`config.mk`:
```
export PLATFORM = asap7
export DESIGN_NAME = mips_dmem_ctrl
export DESIGN_NICKNAME = d
export VERILOG_FILES = /design/src/rtl/mips_dmem_pkg.sv /design/src/rtl/mips_rr_arbiter2.sv /design/src/rtl/mips_dmem_ctrl.sv
export SDC_FILE = /design/constraint.sdc
export NUM_CORES = 1
export LEC_CHECK = 0
export BUFFER_PORTS_ARGS = -buffer_cell BUFx2_ASAP7_75t_R
export CORE_MARGIN = 1
export CORE_UTILIZATION = 36
export CORNER = TC
export DETAILED_ROUTE_END_ITERATION = 6
export PLACE_DENSITY = 0.69
export REMOVE_ABC_BUFFERS = 1
export SETUP_SLACK_MARGIN = 2.0
export SYNTH_ARGS = -nofsm -noshare
export SYNTH_HDL_FRONTEND = slang
export SYNTH_SLANG_ARGS = --single-unit
```
`constraint.sdc`:
```
# times in ps, capacitances in fF
create_clock -name clk -period 730 [get_ports clk]
set_input_delay 0 -clock clk [delete_from_list [all_inputs] [get_ports clk]]
set_output_delay 0 -clock clk [all_outputs]
set_load 5 [all_outputs]
```
`src/rtl/mips_dmem_pkg.sv`:
```
// Shared types and constants for the byte-serial MIPS data-memory controller.
// Optional build macro used by the controller: MIPS_DMEM_ALIGN_ERR_EN.
package mips_dmem_pkg;

    // Controller sequencing states
    typedef enum logic [1:0] {
        IDLE   = 2'd0,
        ACCESS = 2'd1,
        TAIL   = 2'd2,
        DONE   = 2'd3
    } state_t;

    // One 32-bit word is moved as four byte beats
    localparam int BEATS  = 4;
    localparam int BEAT_W = 2;

    // Requester indices
    localparam logic PORT_CPU = 1'b0;
    localparam logic PORT_LDR = 1'b1;

endpackage

```
`src/rtl/mips_rr_arbiter2.sv`:
```
// Two-requester round-robin arbiter. The pointer names the port that wins a tie
// and always moves to the port that was not granted when a grant is taken.
module mips_rr_arbiter2 (
    input  logic       clk,
    input  logic       rst,
    input  logic [1:0] req,
    input  logic       advance,
    output logic [1:0] grant
);

    logic ptr_q;
    logic ptr_d;

    // One-hot grant: a lone requester wins, a tie goes to the pointed-at port
    always_comb begin
        grant = req;
        if (req == 2'b11) begin
            grant = ptr_q ? 2'b10 : 2'b01;
        end
    end

    // Pointer moves to the other port whenever a grant is consumed
    always_comb begin
        ptr_d = ptr_q;
        if (advance && (|req)) begin
            ptr_d = ~grant[1];
        end
    end

    // Pointer register, favouring port 0 out of reset
    always_ff @(posedge clk or posedge rst) begin
        if (rst) begin
            ptr_q <= 1'b0;
        end else begin
            ptr_q <= ptr_d;
        end
    end

endmodule

```
`src/rtl/mips_dmem_ctrl.sv`:
```
// Two-port arbitrated controller in front of a byte-wide synchronous data SRAM.
// Each word access runs as four big-endian byte beats (lowest address = bits 31:24).
// Build macro MIPS_DMEM_ALIGN_ERR_EN adds p0_err/p1_err and rejects misaligned
// requests without touching the SRAM; without it the low address bits are ignored.
module mips_dmem_ctrl
    import mips_dmem_pkg::*;
#(
    parameter int ADDR_W = 10,
    parameter int RD_LAT = 1
) (
    input  logic              clk,
    input  logic              rst,
    input  logic              p0_req,
    input  logic              p0_we,
    input  logic [31:0]       p0_addr,
    input  logic [31:0]       p0_wdata,
    output logic [31:0]       p0_rdata,
    output logic              p0_done,
    input  logic              p1_req,
    input  logic              p1_we,
    input  logic [31:0]       p1_addr,
    input  logic [31:0]       p1_wdata,
    output logic [31:0]       p1_rdata,
    output logic              p1_done,
    output logic [ADDR_W-1:0] mem_addr,
    output logic [7:0]        mem_wdata,
    output logic              mem_we,
    output logic              mem_re,
    input  logic [7:0]        mem_rdata,
    output logic              busy
`ifdef MIPS_DMEM_ALIGN_ERR_EN
    ,
    output logic              p0_err,
    output logic              p1_err
`endif
);

    generate
        if (RD_LAT != 1) begin : g_rd_lat_check
            $error("mips_dmem_ctrl: only RD_LAT = 1 is supported");
        end
    endgenerate

    state_t              state_q, state_d;
    logic [BEAT_W-1:0]   beat_q, beat_d;
    logic                gnt_q, gnt_d;
    logic                we_q, we_d;
    logic [31:0]         wdata_q, wdata_d;
    logic [ADDR_W-3:0]   word_q, word_d;
    logic [23:0]         shift_q, shift_d;
    logic [31:0]         p0_rdata_q, p0_rdata_d;
    logic [31:0]         p1_rdata_q, p1_rdata_d;
`ifdef MIPS_DMEM_ALIGN_ERR_EN
    logic                err_q, err_d;
`endif

    logic [1:0]          grant;
    logic                any_grant;
    logic                sel_we;
    logic [31:0]         sel_addr;
    logic [31:0]         sel_wdata;
    logic [7:0]          beat_byte;
    logic                unused_addr_bits;

    mips_rr_arbiter2 u_arb (
        .clk     (clk),
        .rst     (rst),
        .req     ({p1_req, p0_req}),
        .advance (state_q == IDLE),
        .grant   (grant)
    );

    // Request fields of whichever port the arbiter picks this cycle
    always_comb begin
        any_grant = |grant;
        sel_we    = grant[1] ? p1_we    : p0_we;
        sel_addr  = grant[1] ? p1_addr  : p0_addr;
        sel_wdata = grant[1] ? p1_wdata : p0_wdata;
    end

    // Address bits above the SRAM size and below word granularity are dropped
    assign unused_addr_bits = ^{sel_addr[31:ADDR_W], sel_addr[1:0]};

    // Byte of the latched write word that belongs to the current beat
    always_comb begin
        beat_byte = wdata_q[31:24];
        unique case (beat_q)
            2'd0: beat_byte = wdata_q[31:24];
            2'd1: beat_byte = wdata_q[23:16];
            2'd2: beat_byte = wdata_q[15:8];
            2'd3: beat_byte = wdata_q[7:0];
            default: beat_byte = wdata_q[31:24];
        endcase
    end

    // Next-state logic: grant, four beats, read tail capture, completion
    always_comb begin
        state_d    = state_q;
        beat_d     = beat_q;
        gnt_d      = gnt_q;
        we_d       = we_q;
        wdata_d    = wdata_q;
        word_d     = word_q;
        shift_d    = shift_q;
        p0_rdata_d = p0_rdata_q;
        p1_rdata_d = p1_rdata_q;
`ifdef MIPS_DMEM_ALIGN_ERR_EN
        err_d      = err_q;
`endif
        unique case (state_q)
            IDLE: begin
                if (any_grant) begin
                    gnt_d   = grant[1];
                    we_d    = sel_we;
                    wdata_d = sel_wdata;
                    word_d  = sel_addr[ADDR_W-1:2];
                    beat_d  = '0;
                    state_d = ACCESS;
`ifdef MIPS_DMEM_ALIGN_ERR_EN
                    err_d   = (sel_addr[1:0] != 2'b00);
                    if (sel_addr[1:0] != 2'b00) begin
                        state_d = DONE;
                    end
`endif
                end
            end
            ACCESS: begin
                if (!we_q && (beat_q != '0)) begin
                    shift_d = {shift_q[15:0], mem_rdata};
                end
                beat_d = beat_q + 1'b1;
                if (beat_q == BEAT_W'(BEATS - 1)) begin
                    state_d = we_q ? DONE : TAIL;
                end
            end
            TAIL: begin
                if (gnt_q == PORT_LDR) begin
                    p1_rdata_d = {shift_q, mem_rdata};
                end else begin
                    p0_rdata_d = {shift_q, mem_rdata};
                end
                state_d = DONE;
            end
            DONE: begin
                state_d = IDLE;
            end
            default: begin
                state_d = IDLE;
            end
        endcase
    end

    // Controller registers; an abandoned transaction leaves the SRAM as is
    always_ff @(posedge clk or posedge rst) begin
        if (rst) begin
            state_q    <= IDLE;
            beat_q     <= '0;
            gnt_q      <= PORT_CPU;
            we_q       <= 1'b0;
            wdata_q    <= '0;
            word_q     <= '0;
            shift_q    <= '0;
            p0_rdata_q <= '0;
            p1_rdata_q <= '0;
`ifdef MIPS_DMEM_ALIGN_ERR_EN
            err_q      <= 1'b0;
`endif
        end else begin
            state_q    <= state_d;
            beat_q     <= beat_d;
            gnt_q      <= gnt_d;
            we_q       <= we_d;
            wdata_q    <= wdata_d;
            word_q     <= word_d;
            shift_q    <= shift_d;
            p0_rdata_q <= p0_rdata_d;
            p1_rdata_q <= p1_rdata_d;
`ifdef MIPS_DMEM_ALIGN_ERR_EN
            err_q      <= err_d;
`endif
        end
    end

    // SRAM strobes decode straight from state so reset silences them at once
    always_comb begin
        mem_addr  = '0;
        mem_wdata = '0;
        mem_we    = 1'b0;
        mem_re    = 1'b0;
        if (state_q == ACCESS) begin
            mem_addr = {word_q, beat_q};
            if (we_q) begin
                mem_we    = 1'b1;
                mem_wdata = beat_byte;
            end else begin
                mem_re = 1'b1;
            end
        end
    end

    // Port-facing status and completion outputs
    always_comb begin
        busy     = (state_q != IDLE);
        p0_done  = (state_q == DONE) && (gnt_q == PORT_CPU);
        p1_done  = (state_q == DONE) && (gnt_q == PORT_LDR);
        p0_rdata = p0_rdata_q;
        p1_rdata = p1_rdata_q;
`ifdef MIPS_DMEM_ALIGN_ERR_EN
        p0_err   = p0_done && err_q;
        p1_err   = p1_done && err_q;
`endif
    end

endmodule
```
# ---- Word-level counts from Yosys, hierarchy flattened
# Cells that the tools add are included.
# Widths: inputs -> output; s select.
dict set report totals {
  regBits 135
  in_bits 142
  out_inout_bits 87
}
dict set report classes {
  addsub 1
  n_eq_ne 9
  n_mux 19
  n_bitwise 2
  n_reduce_logical 18
}
# op count
set ops {}
lappend ops {{$mux 32} 1}
lappend ops {{$pmux 8 s4} 1}
lappend ops {{$mux 10} 2}
lappend ops {{$mux 8} 2}
lappend ops {{$reduce_and 2->1} 6}
lappend ops {{$eq 2x2->1 const B} 5}
lappend ops {{$mux 2} 5}
lappend ops {{$pmux 2 s4} 1}
lappend ops {{$mux 1} 6}
lappend ops {{$reduce_bool 2->1} 3}
lappend ops {{$eq 2x1->1 const B} 2}
lappend ops {{$logic_and 1x1->1} 4}
lappend ops {{$logic_not 2->1} 2}
lappend ops {{$ne 2x2->1 const B} 2}
lappend ops {{$pmux 2 s2} 1}
lappend ops {{$reduce_or 2->1} 2}
lappend ops {{$add 2x1->2 const B} 1}
lappend ops {{$not 1->1} 2}
lappend ops {{$logic_not 1->1} 1}

# ---- Depth between registers and ports, before layout
# Gate-level depths: netlist of run 1.
dict set report logic_depth {
  word_depth 5
  depth_mapped 7
  mapped_depth_nobuf 4
}

# ---- Cells and area by module
# Synthesis of run 1 repeated with hierarchy kept, for this count alone.
dict set report unflattened {
  hier_cells 673
  area_unflattened_um2 98.182
}
# mod instances cells_each area_each_um2
set modules_own_cells {}
lappend modules_own_cells {mips_dmem_ctrl 1 664 97.161}
lappend modules_own_cells {mips_rr_arbiter2 1 9 1.021}

# ---- Worst setup path after synthesis of run 1
# No wires, ideal clock.
dict set report synth_path {
  path_kind {reg-to-reg}
  startpoint {reg beat_q[1]}
  endpoint {reg shift_q[15]}
  setup_ps 26.0
  arrival_time_ps 219.7
  required_ps 704.0
  path_slack_ps 484.3
  path_stages_with_launch 7
  path_buffers 2
  cell_sequence {DFFASRHQNx1 -> BUFx6f -> AND2x4 -> OR4x2 -> BUFx6f -> AND2x4 -> AOI21x1}
}
dict set report synth_via {
  elab_chain_cells 3
}
# element line
set synth_rtl {}
lappend synth_rtl {{from (decl)} mips_dmem_ctrl.sv:45} ;# logic [BEAT_W-1:0] beat_q, beat_d;
lappend synth_rtl {{from (signal assigned)} mips_dmem_ctrl.sv:170} ;# beat_q <= beat_d;
lappend synth_rtl {{$reduce_bool 2->1} mips_dmem_ctrl.sv:128} ;# if (!we_q && (beat_q != '0)) begin
lappend synth_rtl {{$logic_and 1x1->1} mips_dmem_ctrl.sv:128}
lappend synth_rtl {{$reduce_and 2->1 (no source line)} n/a}
lappend synth_rtl {{to (signal assigned)} mips_dmem_ctrl.sv:175} ;# shift_q <= shift_d;
lappend synth_rtl {{to (decl)} mips_dmem_ctrl.sv:50} ;# logic [23:0] shift_q, shift_d;
# No other way between the ends.
# A chain may end at the register's enable or synchronous reset.

# ---- Worst setup path in the final report of run 1
dict set report layout_path {
  startpoint {reg state_q[1]}
  endpoint {reg wdata_q[2]}
}
dict set report layout_via {
  elab_chain_cells 2
}
# element line
set layout_rtl {}
lappend layout_rtl {{from (decl)} mips_dmem_ctrl.sv:44} ;# state_t state_q, state_d;
lappend layout_rtl {{from (signal assigned)} mips_dmem_ctrl.sv:169} ;# state_q <= state_d;
lappend layout_rtl {{$logic_not 2->1} mips_dmem_ctrl.sv:110} ;# unique case (state_q)
lappend layout_rtl {{$reduce_and 2->1 (no source line)} n/a}
lappend layout_rtl {{to (signal assigned)} mips_dmem_ctrl.sv:173} ;# wdata_q <= wdata_d;
lappend layout_rtl {{to (decl)} mips_dmem_ctrl.sv:48} ;# logic [31:0] wdata_q, wdata_d;
# No other way between the ends.

==> flow_metrics.env, run 1 <==
export IMPL_synthToLayoutAreaGrowth_pct=49.7
export IMPL_finalPower_uw=1380
export IMPL_crit_fanout=23
export IMPL_ys_types=25
export IMPL_start_util_pct=36.8
export IMPL_critPathLaunch="state_q[1]"
export IMPL_critical_path_top_delay_family="simple AND/OR/NAND/NOR gates"
export IMPL_drc=0
export IMPL_clock_skew_ps=5.19
export IMPL_maxCapViolCount=0
export IMPL_period_share_pct=56.9
export IMPL_cts_max_level=4
export IMPL_hp_class="in2reg"
export IMPL_endpoint_kind="flip-flop"
export IMPL_ys_seq_area_share_pct=55.8
export IMPL_cts_root_buf="BUFx4"
export IMPL_whs_ps=9.57
export IMPL_setup_viol=0
export IMPL_drt_wl_total_um=2510
export IMPL_setup_tns_final_ps=0
export IMPL_grt_max_degree=77
export IMPL_via_count=8050
export IMPL_crit_path_start_kind="flip-flop"
export IMPL_ys_seq_elements=135
export IMPL_path_common_cell="BUFx2"
export IMPL_wl_per_cell_um=1.93
export IMPL_final_cells=1301
export IMPL_hold_start="mem_rdata[4]"
export IMPL_slowest_stage="DFFASRHQNx1"
export IMPL_critPathRequiredTime_ps=794
export IMPL_cts_tree="done"
export IMPL_yosys_warnings=1
export IMPL_die_h_um=18.0
export IMPL_ys_flop_type="DFFASRHQNx1"
export IMPL_grt_pass1_wl_um=3620
export IMPL_setup_ws_ps=315
export IMPL_clk_pin_slew_ps=16
export IMPL_tightestPinTransition_ps=207
export IMPL_drtIter0Drc=169
export IMPL_drive_above_1_share_pct=57.9
export IMPL_p_leak_uw=0.0968
export IMPL_gp_congestion=0.536
export IMPL_fillCellCount=1206
export IMPL_cellPowerDensity_nw_per_um2=10100
export IMPL_status="complete, no violations"
export IMPL_yosys_top_cells_area="DFFASRHQNx1 (56%), OA21x2 (8.5%), AO222x2 (7.8%)"
export IMPL_fin_nets=1314
export IMPL_fmaxAchievable_mhz=2410
export IMPL_port_buffers=180
export IMPL_syn_area_per_cell_um2=0.157
export IMPL_dieArea_um2=323
export IMPL_async_flop_share_pct=100
export IMPL_diodes=0
export IMPL_slowest_delay_ps=115
export IMPL_critical_path_buf_inv_count=3
export IMPL_slew_violations=0
export IMPL_hold_viol=0
export IMPL_synth_area_leader_cell="DFFASRHQNx1"
export IMPL_grt_setup_unrepaired="no"
export IMPL_dp_slack_ps=359
export IMPL_cp_cell_sequence="AND2x4 > NAND2x1 > BUFx3 > AO222x2 > BUFx2 > BUFx2"
export IMPL_ctsLongestPathBuffers=2
export IMPL_avgViaCountPerCell=6.19
export IMPL_rows=58
export IMPL_placedCellCount=980
export IMPL_die_w_um=18.0
export IMPL_r2r_start="state_q[1]"
export IMPL_cts_sinks=135
export IMPL_grt_pass1_vias=7277
export IMPL_core_um2=249
export IMPL_overflow=0
export IMPL_cts_hold_repair_buffers=204
export IMPL_synth_top_area_share_pct=55.8
export IMPL_cts_setup_buffers=0
export IMPL_grt_usage_pct=8.76
export IMPL_clk_latency_ps=84
export IMPL_drtAntennaViolNets=0
export IMPL_first_pass_iters=4
export IMPL_cp_arrival_ps=479
export IMPL_synth_most_common_cell="DFFASRHQNx1"
export IMPL_hpwlAfterDp_um=1420
export IMPL_syn_inst=583
export IMPL_top_level_ports=229
export IMPL_synthesis_area_um2=91.8
export IMPL_fin_crit_ps=415
export IMPL_critPathKind="reg2reg"
export IMPL_ir_drop_mv=3.50
export IMPL_numCtsBuffers=17
export IMPL_synthTopCellsByCount="DFFASRHQNx1 (135), INVx1 (115), OA21x2 (76)"
export IMPL_relSlewSlack_pct=35.2
-- worst register-to-register path, stage by stage (launching register included) --
cell	delay, ps
DFFASRHQNx1	115
AND2x4	49
NAND2x1	83
BUFx3	64
AO222x2	48
BUFx2	19
BUFx2	17
-- state kept, by name, summed over array words and instances, names as in the netlist --
| name | flops |
|---|---|
| p0_rdata | 32 |
| p1_rdata | 32 |
| wdata_q | 32 |
| shift_q | 24 |
| word_q | 8 |
| beat_q | 2 |
| state_q | 2 |
| gnt_q | 1 |
| u_arb.ptr_q | 1 |
| we_q | 1 |
-- cells in the final DEF (no fill, tap or decap) --
master / netlist / routed
AND2x2: 18 / 18
AND2x4: 6 / 6
AND3x1: 17 / 17
AND3x2: 1 / 1
AO21x1: 8 / 8
AO221x2: 8 / 8
AO222x2: 41 / 41
AO22x1: 1 / 1
AOI21x1: 16 / 16
BUFx10: 0 / 16
BUFx2: 17 / 469
BUFx3: 13 / 4
BUFx4: 0 / 1
BUFx8: 0 / 2
CKINVDCx5p33: 0 / 1
DFFASRHQNx1: 135 / 135
INVx1: 115 / 114
INVx2: 2 / 2
INVx3: 0 / 4
INVx4: 0 / 5
INVx5: 0 / 2
INVx6: 0 / 2
NAND2x1: 57 / 57
NOR2x1: 9 / 9
OA211x2: 6 / 6
OA21x2: 76 / 76
OAI22x1: 1 / 1
OR2x2: 21 / 21
OR3x1: 6 / 6
OR4x2: 1 / 1
TIEHIx1: 1 / 135
-- power by group --
| group | internal (uW) | switching [uW] |
|---|---|---|
| Combinational | 353 | 369 |
| Clock | 111 | 98.2 |
| Sequential | 377 | 73.6 |
| Total | 841 | 541 |
-- area by class of cell --
cell class | count | area, um2 | share of cell area (%)
clock buffers | 19 | 3.62 | 2.63
tie cells | 135 | 5.90 | 4.30
well taps | 116 | 3.38 | 2.46
inverters | 117 | 5.19 | 3.78
flip-flops and latches | 135 | 51.2 | 37.3
repair buffers | 473 | 34.6 | 25.2
clock inverters | 13 | 1.40 | 1.02
multi-input cells | 293 | 32.0 | 23.3
-- logic make-up (layout without fill, tap and decap cells) --
kind of cell           after synthesis  count (layout)  share of synthesized area [%]
AOI/OAI and AO/OA                  157             157                           21.5
DFF                                135             135                           55.8
and+or+nand+nor                    136             136                           13.4
other                                1             135                         0.0477
buffers and inverters              154             622                           9.28
-- worst paths after layout --
check | to | slack, ps | depth (start not counted)
worst max-delay path | wdata_q[2] | 315 | 6
worst min-delay path | p0_rdata[4] | 10 | 6
worst max register to register | wdata_q[2] | 315 | 6
worst min register to register | shift_q[22] | 64 | 1
max in group asynchronous | wdata_q[8] | 625 | 7
min in group asynchronous | p1_rdata[11] | 13 | 7
-- routing by layer --
metal,routed length [um],GRT usage [%],vias up
M7,0,0,-
M6,0,0,0
M5,77,2.52,0
M4,343,4.35,88
M3,1270,18.2,641
M2,820,17.9,4343
M1,-,-,2978
-- through the flow --
stage,utilization [%],area (um2)
after floorplan,-,94.3
after global placement,44.6,111
after detailed placement,44.6,111
after CTS,52.6,131
after global routing,55.1,137
final,55.1,137
(Power assumes the default switching activity.)
==> run 2, diff against run 1 <==
==> constraint.sdc (replaced) <==
# times in ps, capacitances in fF
create_clock -name clk -period 410 [get_ports clk]
set_input_delay 0 -clock clk [delete_from_list [all_inputs] [get_ports clk]]
set_output_delay 0 -clock clk [all_outputs]
set_load 5 [all_outputs]
==> run 2 against run 1 <==
Critical path depth unchanged. Sequential cell count unchanged. Register-to-register slack worse by 260 ps. Hold slack better by 0.053 ps. Sequential share of layout area down 0.27 points.
==> flow_metrics.env, run 2 (synthesis results as in run 1) <==
export IMPL_status="complete, no violations"
export IMPL_endpoint_kind="primary output"
export IMPL_cp_cell_sequence="BUFx3 > INVx1 > AND2x2 > AO221x2 > NOR2x1 > BUFx2"
export IMPL_slowest_delay_ps=63
export IMPL_die_h_um=18.0
export IMPL_cp_arrival_ps=369
export IMPL_cts_root_buf="BUFx4"
export IMPL_fmaxAchievable_mhz=2710
export IMPL_maxCapViolCount=0
export IMPL_clock_skew_ps=4.77
export IMPL_wl_per_cell_um=1.93
export IMPL_numCtsBuffers=17
export IMPL_die_w_um=18.0
export IMPL_tightestPinTransition_ps=262
export IMPL_diodes=0
export IMPL_cellPowerDensity_nw_per_um2=18000
export IMPL_grt_pass1_vias=7299
export IMPL_grt_usage_pct=8.94
export IMPL_setup_viol=0
export IMPL_final_common_cell="BUFx2"
export IMPL_hpwlAfterDp_um=1430
export IMPL_fin_nets=1319
export IMPL_whs_ps=9.63
export IMPL_avgViaCountPerCell=6.14
export IMPL_fillCellCount=1203
export IMPL_mostFrequentLayoutCells="BUFx2 (470), DFFASRHQNx1 (135), TIEHIx1 (135), INVx1 (114), OA21x2 (76)"
export IMPL_critPathKind="reg2out"
export IMPL_grt_pass1_wl_um=3700
export IMPL_cts_max_level=4
export IMPL_synthToLayoutAreaGrowth_pct=50.8
export IMPL_slowest_stage="DFFASRHQNx1"
export IMPL_fin_crit_ps=369
export IMPL_period_share_pct=89.9
export IMPL_critPathRequiredTime_ps=410
export IMPL_critical_path_buf_inv_count=3
export IMPL_start_util_pct=36.8
export IMPL_drc=0
export IMPL_slew_violations=0
export IMPL_cts_sinks=135
export IMPL_via_count=8019
export IMPL_first_pass_iters=4
export IMPL_top_level_ports=229
export IMPL_drt_wl_total_um=2520
export IMPL_relSlewSlack_pct=18.0
export IMPL_gp_congestion=0.537
export IMPL_setup_tns_final_ps=0
export IMPL_ir_drop_mv=6.64
export IMPL_rrSetupSlack_ps=59
export IMPL_drtAntennaViolNets=0
export IMPL_overflow=0
export IMPL_hp_class="in2reg"
export IMPL_ctsLongestPathBuffers=2
export IMPL_drive_above_1_share_pct=58.1
export IMPL_cts_resized=0
export IMPL_hold_viol=0
export IMPL_finalPower_uw=2500
export IMPL_placedCellCount=984
export IMPL_clk_pin_slew_ps=15
export IMPL_grt_setup_unrepaired="no"
export IMPL_port_buffers=180
export IMPL_crit_fanout=16
export IMPL_dieArea_um2=323
export IMPL_rows=58
export IMPL_crit_path_start_kind="flip-flop"
export IMPL_p_leak_uw=0.0988
export IMPL_core_um2=249
export IMPL_drtIter0Drc=230
export IMPL_final_cells=1306
export IMPL_grt_max_degree=57
export IMPL_critical_path_top_delay_family="buffers and inverters"
export IMPL_clk_latency_ps=84
export IMPL_cts_tree="done"
==> run 2: through the flow <==
| step | util [%] | instance area [um2] | setup slack [ps] |
|---|---|---|---|
| finish | 55.5 | 138 | 41.4 |
| global route | 55.5 | 138 | 27.1 |
| global placement | 44.8 | 112 | 88.7 |
| floorplan | - | 94.3 | -6.04 |
| detailed placement | 44.8 | 112 | 86.9 |
| CTS | 53.0 | 132 | 39.4 |
==> run 2: repair_timing <==
item,CTS,global route
hold buffers,206,84
setup endpoints to repair,0,0
setup buffers,0,0
endpoints found under the hold margin,147,28
==> run 2: area by class of cell <==
class | instances | area [um2] | share of cell area, %
Tap cell | 116 | 3.38 | 2.44
Timing Repair Buffer | 478 | 35.3 | 25.5
Multi-Input combinational cell | 293 | 32.0 | 23.2
Tie cell | 135 | 5.90 | 4.27
Inverter | 117 | 5.19 | 3.75
Clock buffer | 21 | 4.16 | 3.00
Clock inverter | 11 | 1.25 | 0.906
Sequential cell | 135 | 51.2 | 37.0
==> run 2: path summary, 6_finish.rpt <==
| check | from | endpoint | cells past startpoint |
|---|---|---|---|
| worst max-delay path | beat_q[0] | mem_wdata[0] | 6 |
| worst min register to register | shift_q[9] | shift_q[17] | 1 |
| min in group asynchronous | rst | p1_rdata[15] | 7 |
| max in group asynchronous | rst | shift_q[10] | 8 |
| worst min-delay path | mem_rdata[4] | p1_rdata[4] | 6 |
| worst max register to register | state_q[1] | wdata_q[23] | 5 |
==> run 2: power by group <==
group	total [uW]	internal (uW)	switching, uW
logic	1310	635	674
clock network	397	223	174
registers	789	671	118
==> run 2: metal layers <==
metal | vias up | wire length [um] | global-route usage [%]
M1 | 2988 | - | -
M2 | 4337 | 822 | 18.5
M3 | 610 | 1260 | 18.3
M4 | 84 | 357 | 4.78
M5 | 0 | 76 | 2.36
M6 | 0 | 0 | 0
M7 | - | 0 | 0
==> run 2: worst register-to-register path, stage by stage (launching register included) <==
cell,delay (ps)
DFFASRHQNx1,96
AND2x4,41
OA211x2,91
AO222x2,75
BUFx2,22
BUFx2,19
==> run 3, diff against run 2 <==
--- a/config.mk
+++ b/config.mk
@@ -5,12 +5,13 @@
 export SDC_FILE = /design/constraint.sdc
 export NUM_CORES = 1
 export LEC_CHECK = 0
+export ABC_AREA = 1
 export BUFFER_PORTS_ARGS = -buffer_cell BUFx2_ASAP7_75t_R
 export CORE_MARGIN = 1
 export CORE_UTILIZATION = 36
 export CORNER = TC
 export DETAILED_ROUTE_END_ITERATION = 6
-export PLACE_DENSITY = 0.69
+export PLACE_DENSITY = 0.67
 export REMOVE_ABC_BUFFERS = 1
 export SETUP_SLACK_MARGIN = 2.0
 export SYNTH_ARGS = -nofsm -noshare
==> run 3 against run 2 <==
The flow now finishes with violations (hold timing). Design area is 24% higher. Combinational power up 9%. Area after synthesis increased by 33%. Setup slack improved by 8.6 ps. Wire length up 12%. Sequential share of layout area down 7.1 points. Critical endpoint is now mem_wdata[6]. Largest power group unchanged.
==> flow_metrics.env, run 3 <==
export IMPL_dpl_cell_area_um2=141
export IMPL_whs_ps=-4.62
export IMPL_cts_tree="done"
export IMPL_p_leak_uw=0.120
export IMPL_clock_skew_ps=5.19
export IMPL_final_cells=1665
export IMPL_drc=0
export IMPL_die_w_um=20.4
export IMPL_critPathKind="reg2out"
export IMPL_port_buffers=180
export IMPL_synth_most_common_cell="INVx1"
export IMPL_tightestPinTransition_ps=183
export IMPL_busiest_layer="M2"
export IMPL_ir_drop_mv=4.31
export IMPL_cts_sinks=135
export IMPL_period_share_pct=87.8
export IMPL_r2r_cells=7
export IMPL_synthToLayoutAreaGrowth_pct=40.6
export IMPL_endpoint_kind="primary output"
export IMPL_placedCellCount=1294
export IMPL_first_pass_iters=4
export IMPL_gp_congestion=0.544
export IMPL_crit_path_start_kind="flip-flop"
export IMPL_synthAdderAreaFrac_pct=0
export IMPL_core_um2=332
export IMPL_dieArea_um2=416
export IMPL_synth_compound_area_share_pct=24.7
export IMPL_drtIter0Drc=189
export IMPL_clk_pin_slew_ps=15
export IMPL_fin_nets=1661
export IMPL_clk_latency_ps=84
export IMPL_fillCellCount=1608
export IMPL_syn_area_per_cell_um2=0.137
export IMPL_hold_viol=11
export IMPL_slew_violations=0
export IMPL_grtUsagem4_pct=3.22
export IMPL_drtAntennaViolNets=0
export IMPL_p_clk_share_pct=14.9
export IMPL_hpwlAfterDp_um=1740
export IMPL_maxCapViolCount=0
export IMPL_p_int_uw=1420
export IMPL_drt_wl_total_um=2830
export IMPL_setup_ws_ps=50.0
export IMPL_async_flop_share_pct=100
export IMPL_setup_viol=0
export IMPL_yosys_warnings=1
export IMPL_p_sw_uw=1180
export IMPL_dp_slack_ps=92.3
export IMPL_cts_setup_buffers=0
export IMPL_ys_flop_type="DFFASRHQNx1"
export IMPL_ys_types=27
export IMPL_yosys_area_share_simple_pct=21.3
export IMPL_grt_use_m2_pct=17.5
export IMPL_cellPowerDensity_nw_per_um2=15200
export IMPL_synthTopCellsByCount="INVx1 (187), DFFASRHQNx1 (135), NAND2x1 (117)"
export IMPL_synth_top_area_share_pct=42.0
export IMPL_power_switching_share_pct=45.5
export IMPL_synthesis_area_um2=122
export IMPL_top_level_ports=229
export IMPL_numCtsBuffers=17
export IMPL_wl_per_cell_um=1.70
export IMPL_grt_setup_unrepaired="no"
export IMPL_fin_crit_ps=360
export IMPL_ys_seq_area_share_pct=42.0
export IMPL_power_frac_seq_pct=30.2
export IMPL_synth_area_leader_cell="DFFASRHQNx1"
export IMPL_drive_above_1_share_pct=41.9
export IMPL_die_h_um=20.4
export IMPL_grt_pass1_vias=9172
export IMPL_grt_use_m3_pct=17.3
export IMPL_via_count=9688
export IMPL_syn_inst=886
export IMPL_grt_pass1_wl_um=4430
export IMPL_comb_power_share_pct=54.9
export IMPL_status="finished, violations left"
export IMPL_grt_usage_pct=8.26
export IMPL_ctsLongestPathBuffers=2
export IMPL_final_common_cell="BUFx2"
export IMPL_rows=67
export IMPL_start_util_pct=36.7
export IMPL_violations="hold timing"
export IMPL_synth_comb_area_leader="compound AO/OA/AOI/OAI gates"
export IMPL_final_cell_area_um2=171
export IMPL_cts_root_buf="BUFx4"
export IMPL_grt_max_degree=66
export IMPL_overflow=0
export IMPL_avgViaCountPerCell=5.82
export IMPL_mostFrequentLayoutCells="BUFx2 (520), INVx1 (184), DFFASRHQNx1 (135), TIEHIx1 (135), NAND2x1 (117)"
export IMPL_yosys_top_cells_area="DFFASRHQNx1 (42%), OAI21x1 (10%), NAND2x1 (8.4%)"
export IMPL_hp_class="in2async"
export IMPL_crit_fanout=12
export IMPL_relSlewSlack_pct=42.9
export IMPL_fmaxAchievable_mhz=2780
export IMPL_synth_xor_area_share_pct=0
export IMPL_diodes=0
export IMPL_ys_seq_elements=135
export IMPL_critPathRequiredTime_ps=410
export IMPL_cts_max_level=4
export IMPL_cp_arrival_ps=360
==> run 3: changes by cell type in the layout (fill, tap and decap cells not counted), sizes merged, moves of 23 or more <==
cell | previous run | this run
NOR2 | 9 | 51
BUF | 499 | 565
AO222 | 41 | 0
AOI21 | 16 | 77
OAI21 | 0 | 107
AOI211 | 0 | 41
OA21 | 76 | 3
NAND2 | 57 | 140
INV | 127 | 200
AND2 | 24 | 1
NOR3 | 0 | 24
==> run 3: final cells by class <==
type                       count  area, um2  area share (%)
multi-input combinational    496       55.9            32.7
sequential                   135       51.2            29.9
timing repair buffer         543       40.7            23.8
inverter                     191       8.56            5.00
tie                          135       5.90            3.45
clock buffer                  22       4.23            2.47
tap                          134       3.91            2.28
clock inverter                 9      0.787           0.460
==> run 3: worst max-delay path: stages (launching register included) <==
cell,delay (ps)
DFFASRHQNx1,105
INVx2,47
NAND2x1,43
NOR2x1,21
NOR2x1,15
AOI21x1,11
BUFx2,29
==> run 3: final timing paths <==
path                                   start      endpoint  slack [ps]
worst max-delay path               beat_q[1]  mem_wdata[6]          50
min in group clk                p1_wdata[28]   wdata_q[28]           2
max in group asynchronous                rst  p1_rdata[16]         347
worst min-delay path                     rst   p1_rdata[3]          -5
worst max register to register    state_q[0]    wdata_q[7]          76
worst min register to register  p0_rdata[16]  p0_rdata[16]          56
==> run 3: metrics by stage <==
stage / hold slack (ps) / utilization [%] / TNS (ps) / power (uW)
2_1_floorplan: 7.21 / - / -8436 / 1800
3_3_place_gp: 33.2 / 42.5 / 0 / 2050
3_5_place_dp: 33.1 / 42.5 / 0 / 2060
4_1_cts: -47.7 / 49.9 / 0 / 2580
5_1_grt: -0.240 / 51.6 / 0 / 2700
6_report: -4.62 / 51.6 / 0 / 2600
==> run 3: power by group through the flow <==
stage                     Combinational (uW)  Sequential [uW]  Clock, uW
after global routing                    1500              797        405
after CTS                               1400              785        392
after global placement                  1260              791          0
after floorplan                          997              801          0
final                                   1430              785        386
after detailed placement                1270              794          0
==> run 3: logic make-up after synthesis <==
family,count (synthesis)
and+or+nand+nor,257
buffers and inverters,254
AOI/OAI and AO/OA,239
DFF,135
other,1
==> run 3: timing repair <==
action,CTS,global route
setup endpoints to repair,0,1
endpoints found under the hold margin,135,46
hold buffers,266,74
==> run 3: routing by layer <==
| layer | share of wire, % | vias up | wire length (um) |
|---|---|---|---|
| M2 | 35 | 5162 | 1000 |
| M3 | 51 | 563 | 1450 |
| M5 | 3.2 | 0 | 91 |
| M4 | 10 | 102 | 289 |
| M1 | - | 3861 | - |
| M6 | 0 | 0 | 0 |
| M7 | 0 | - | 0 |
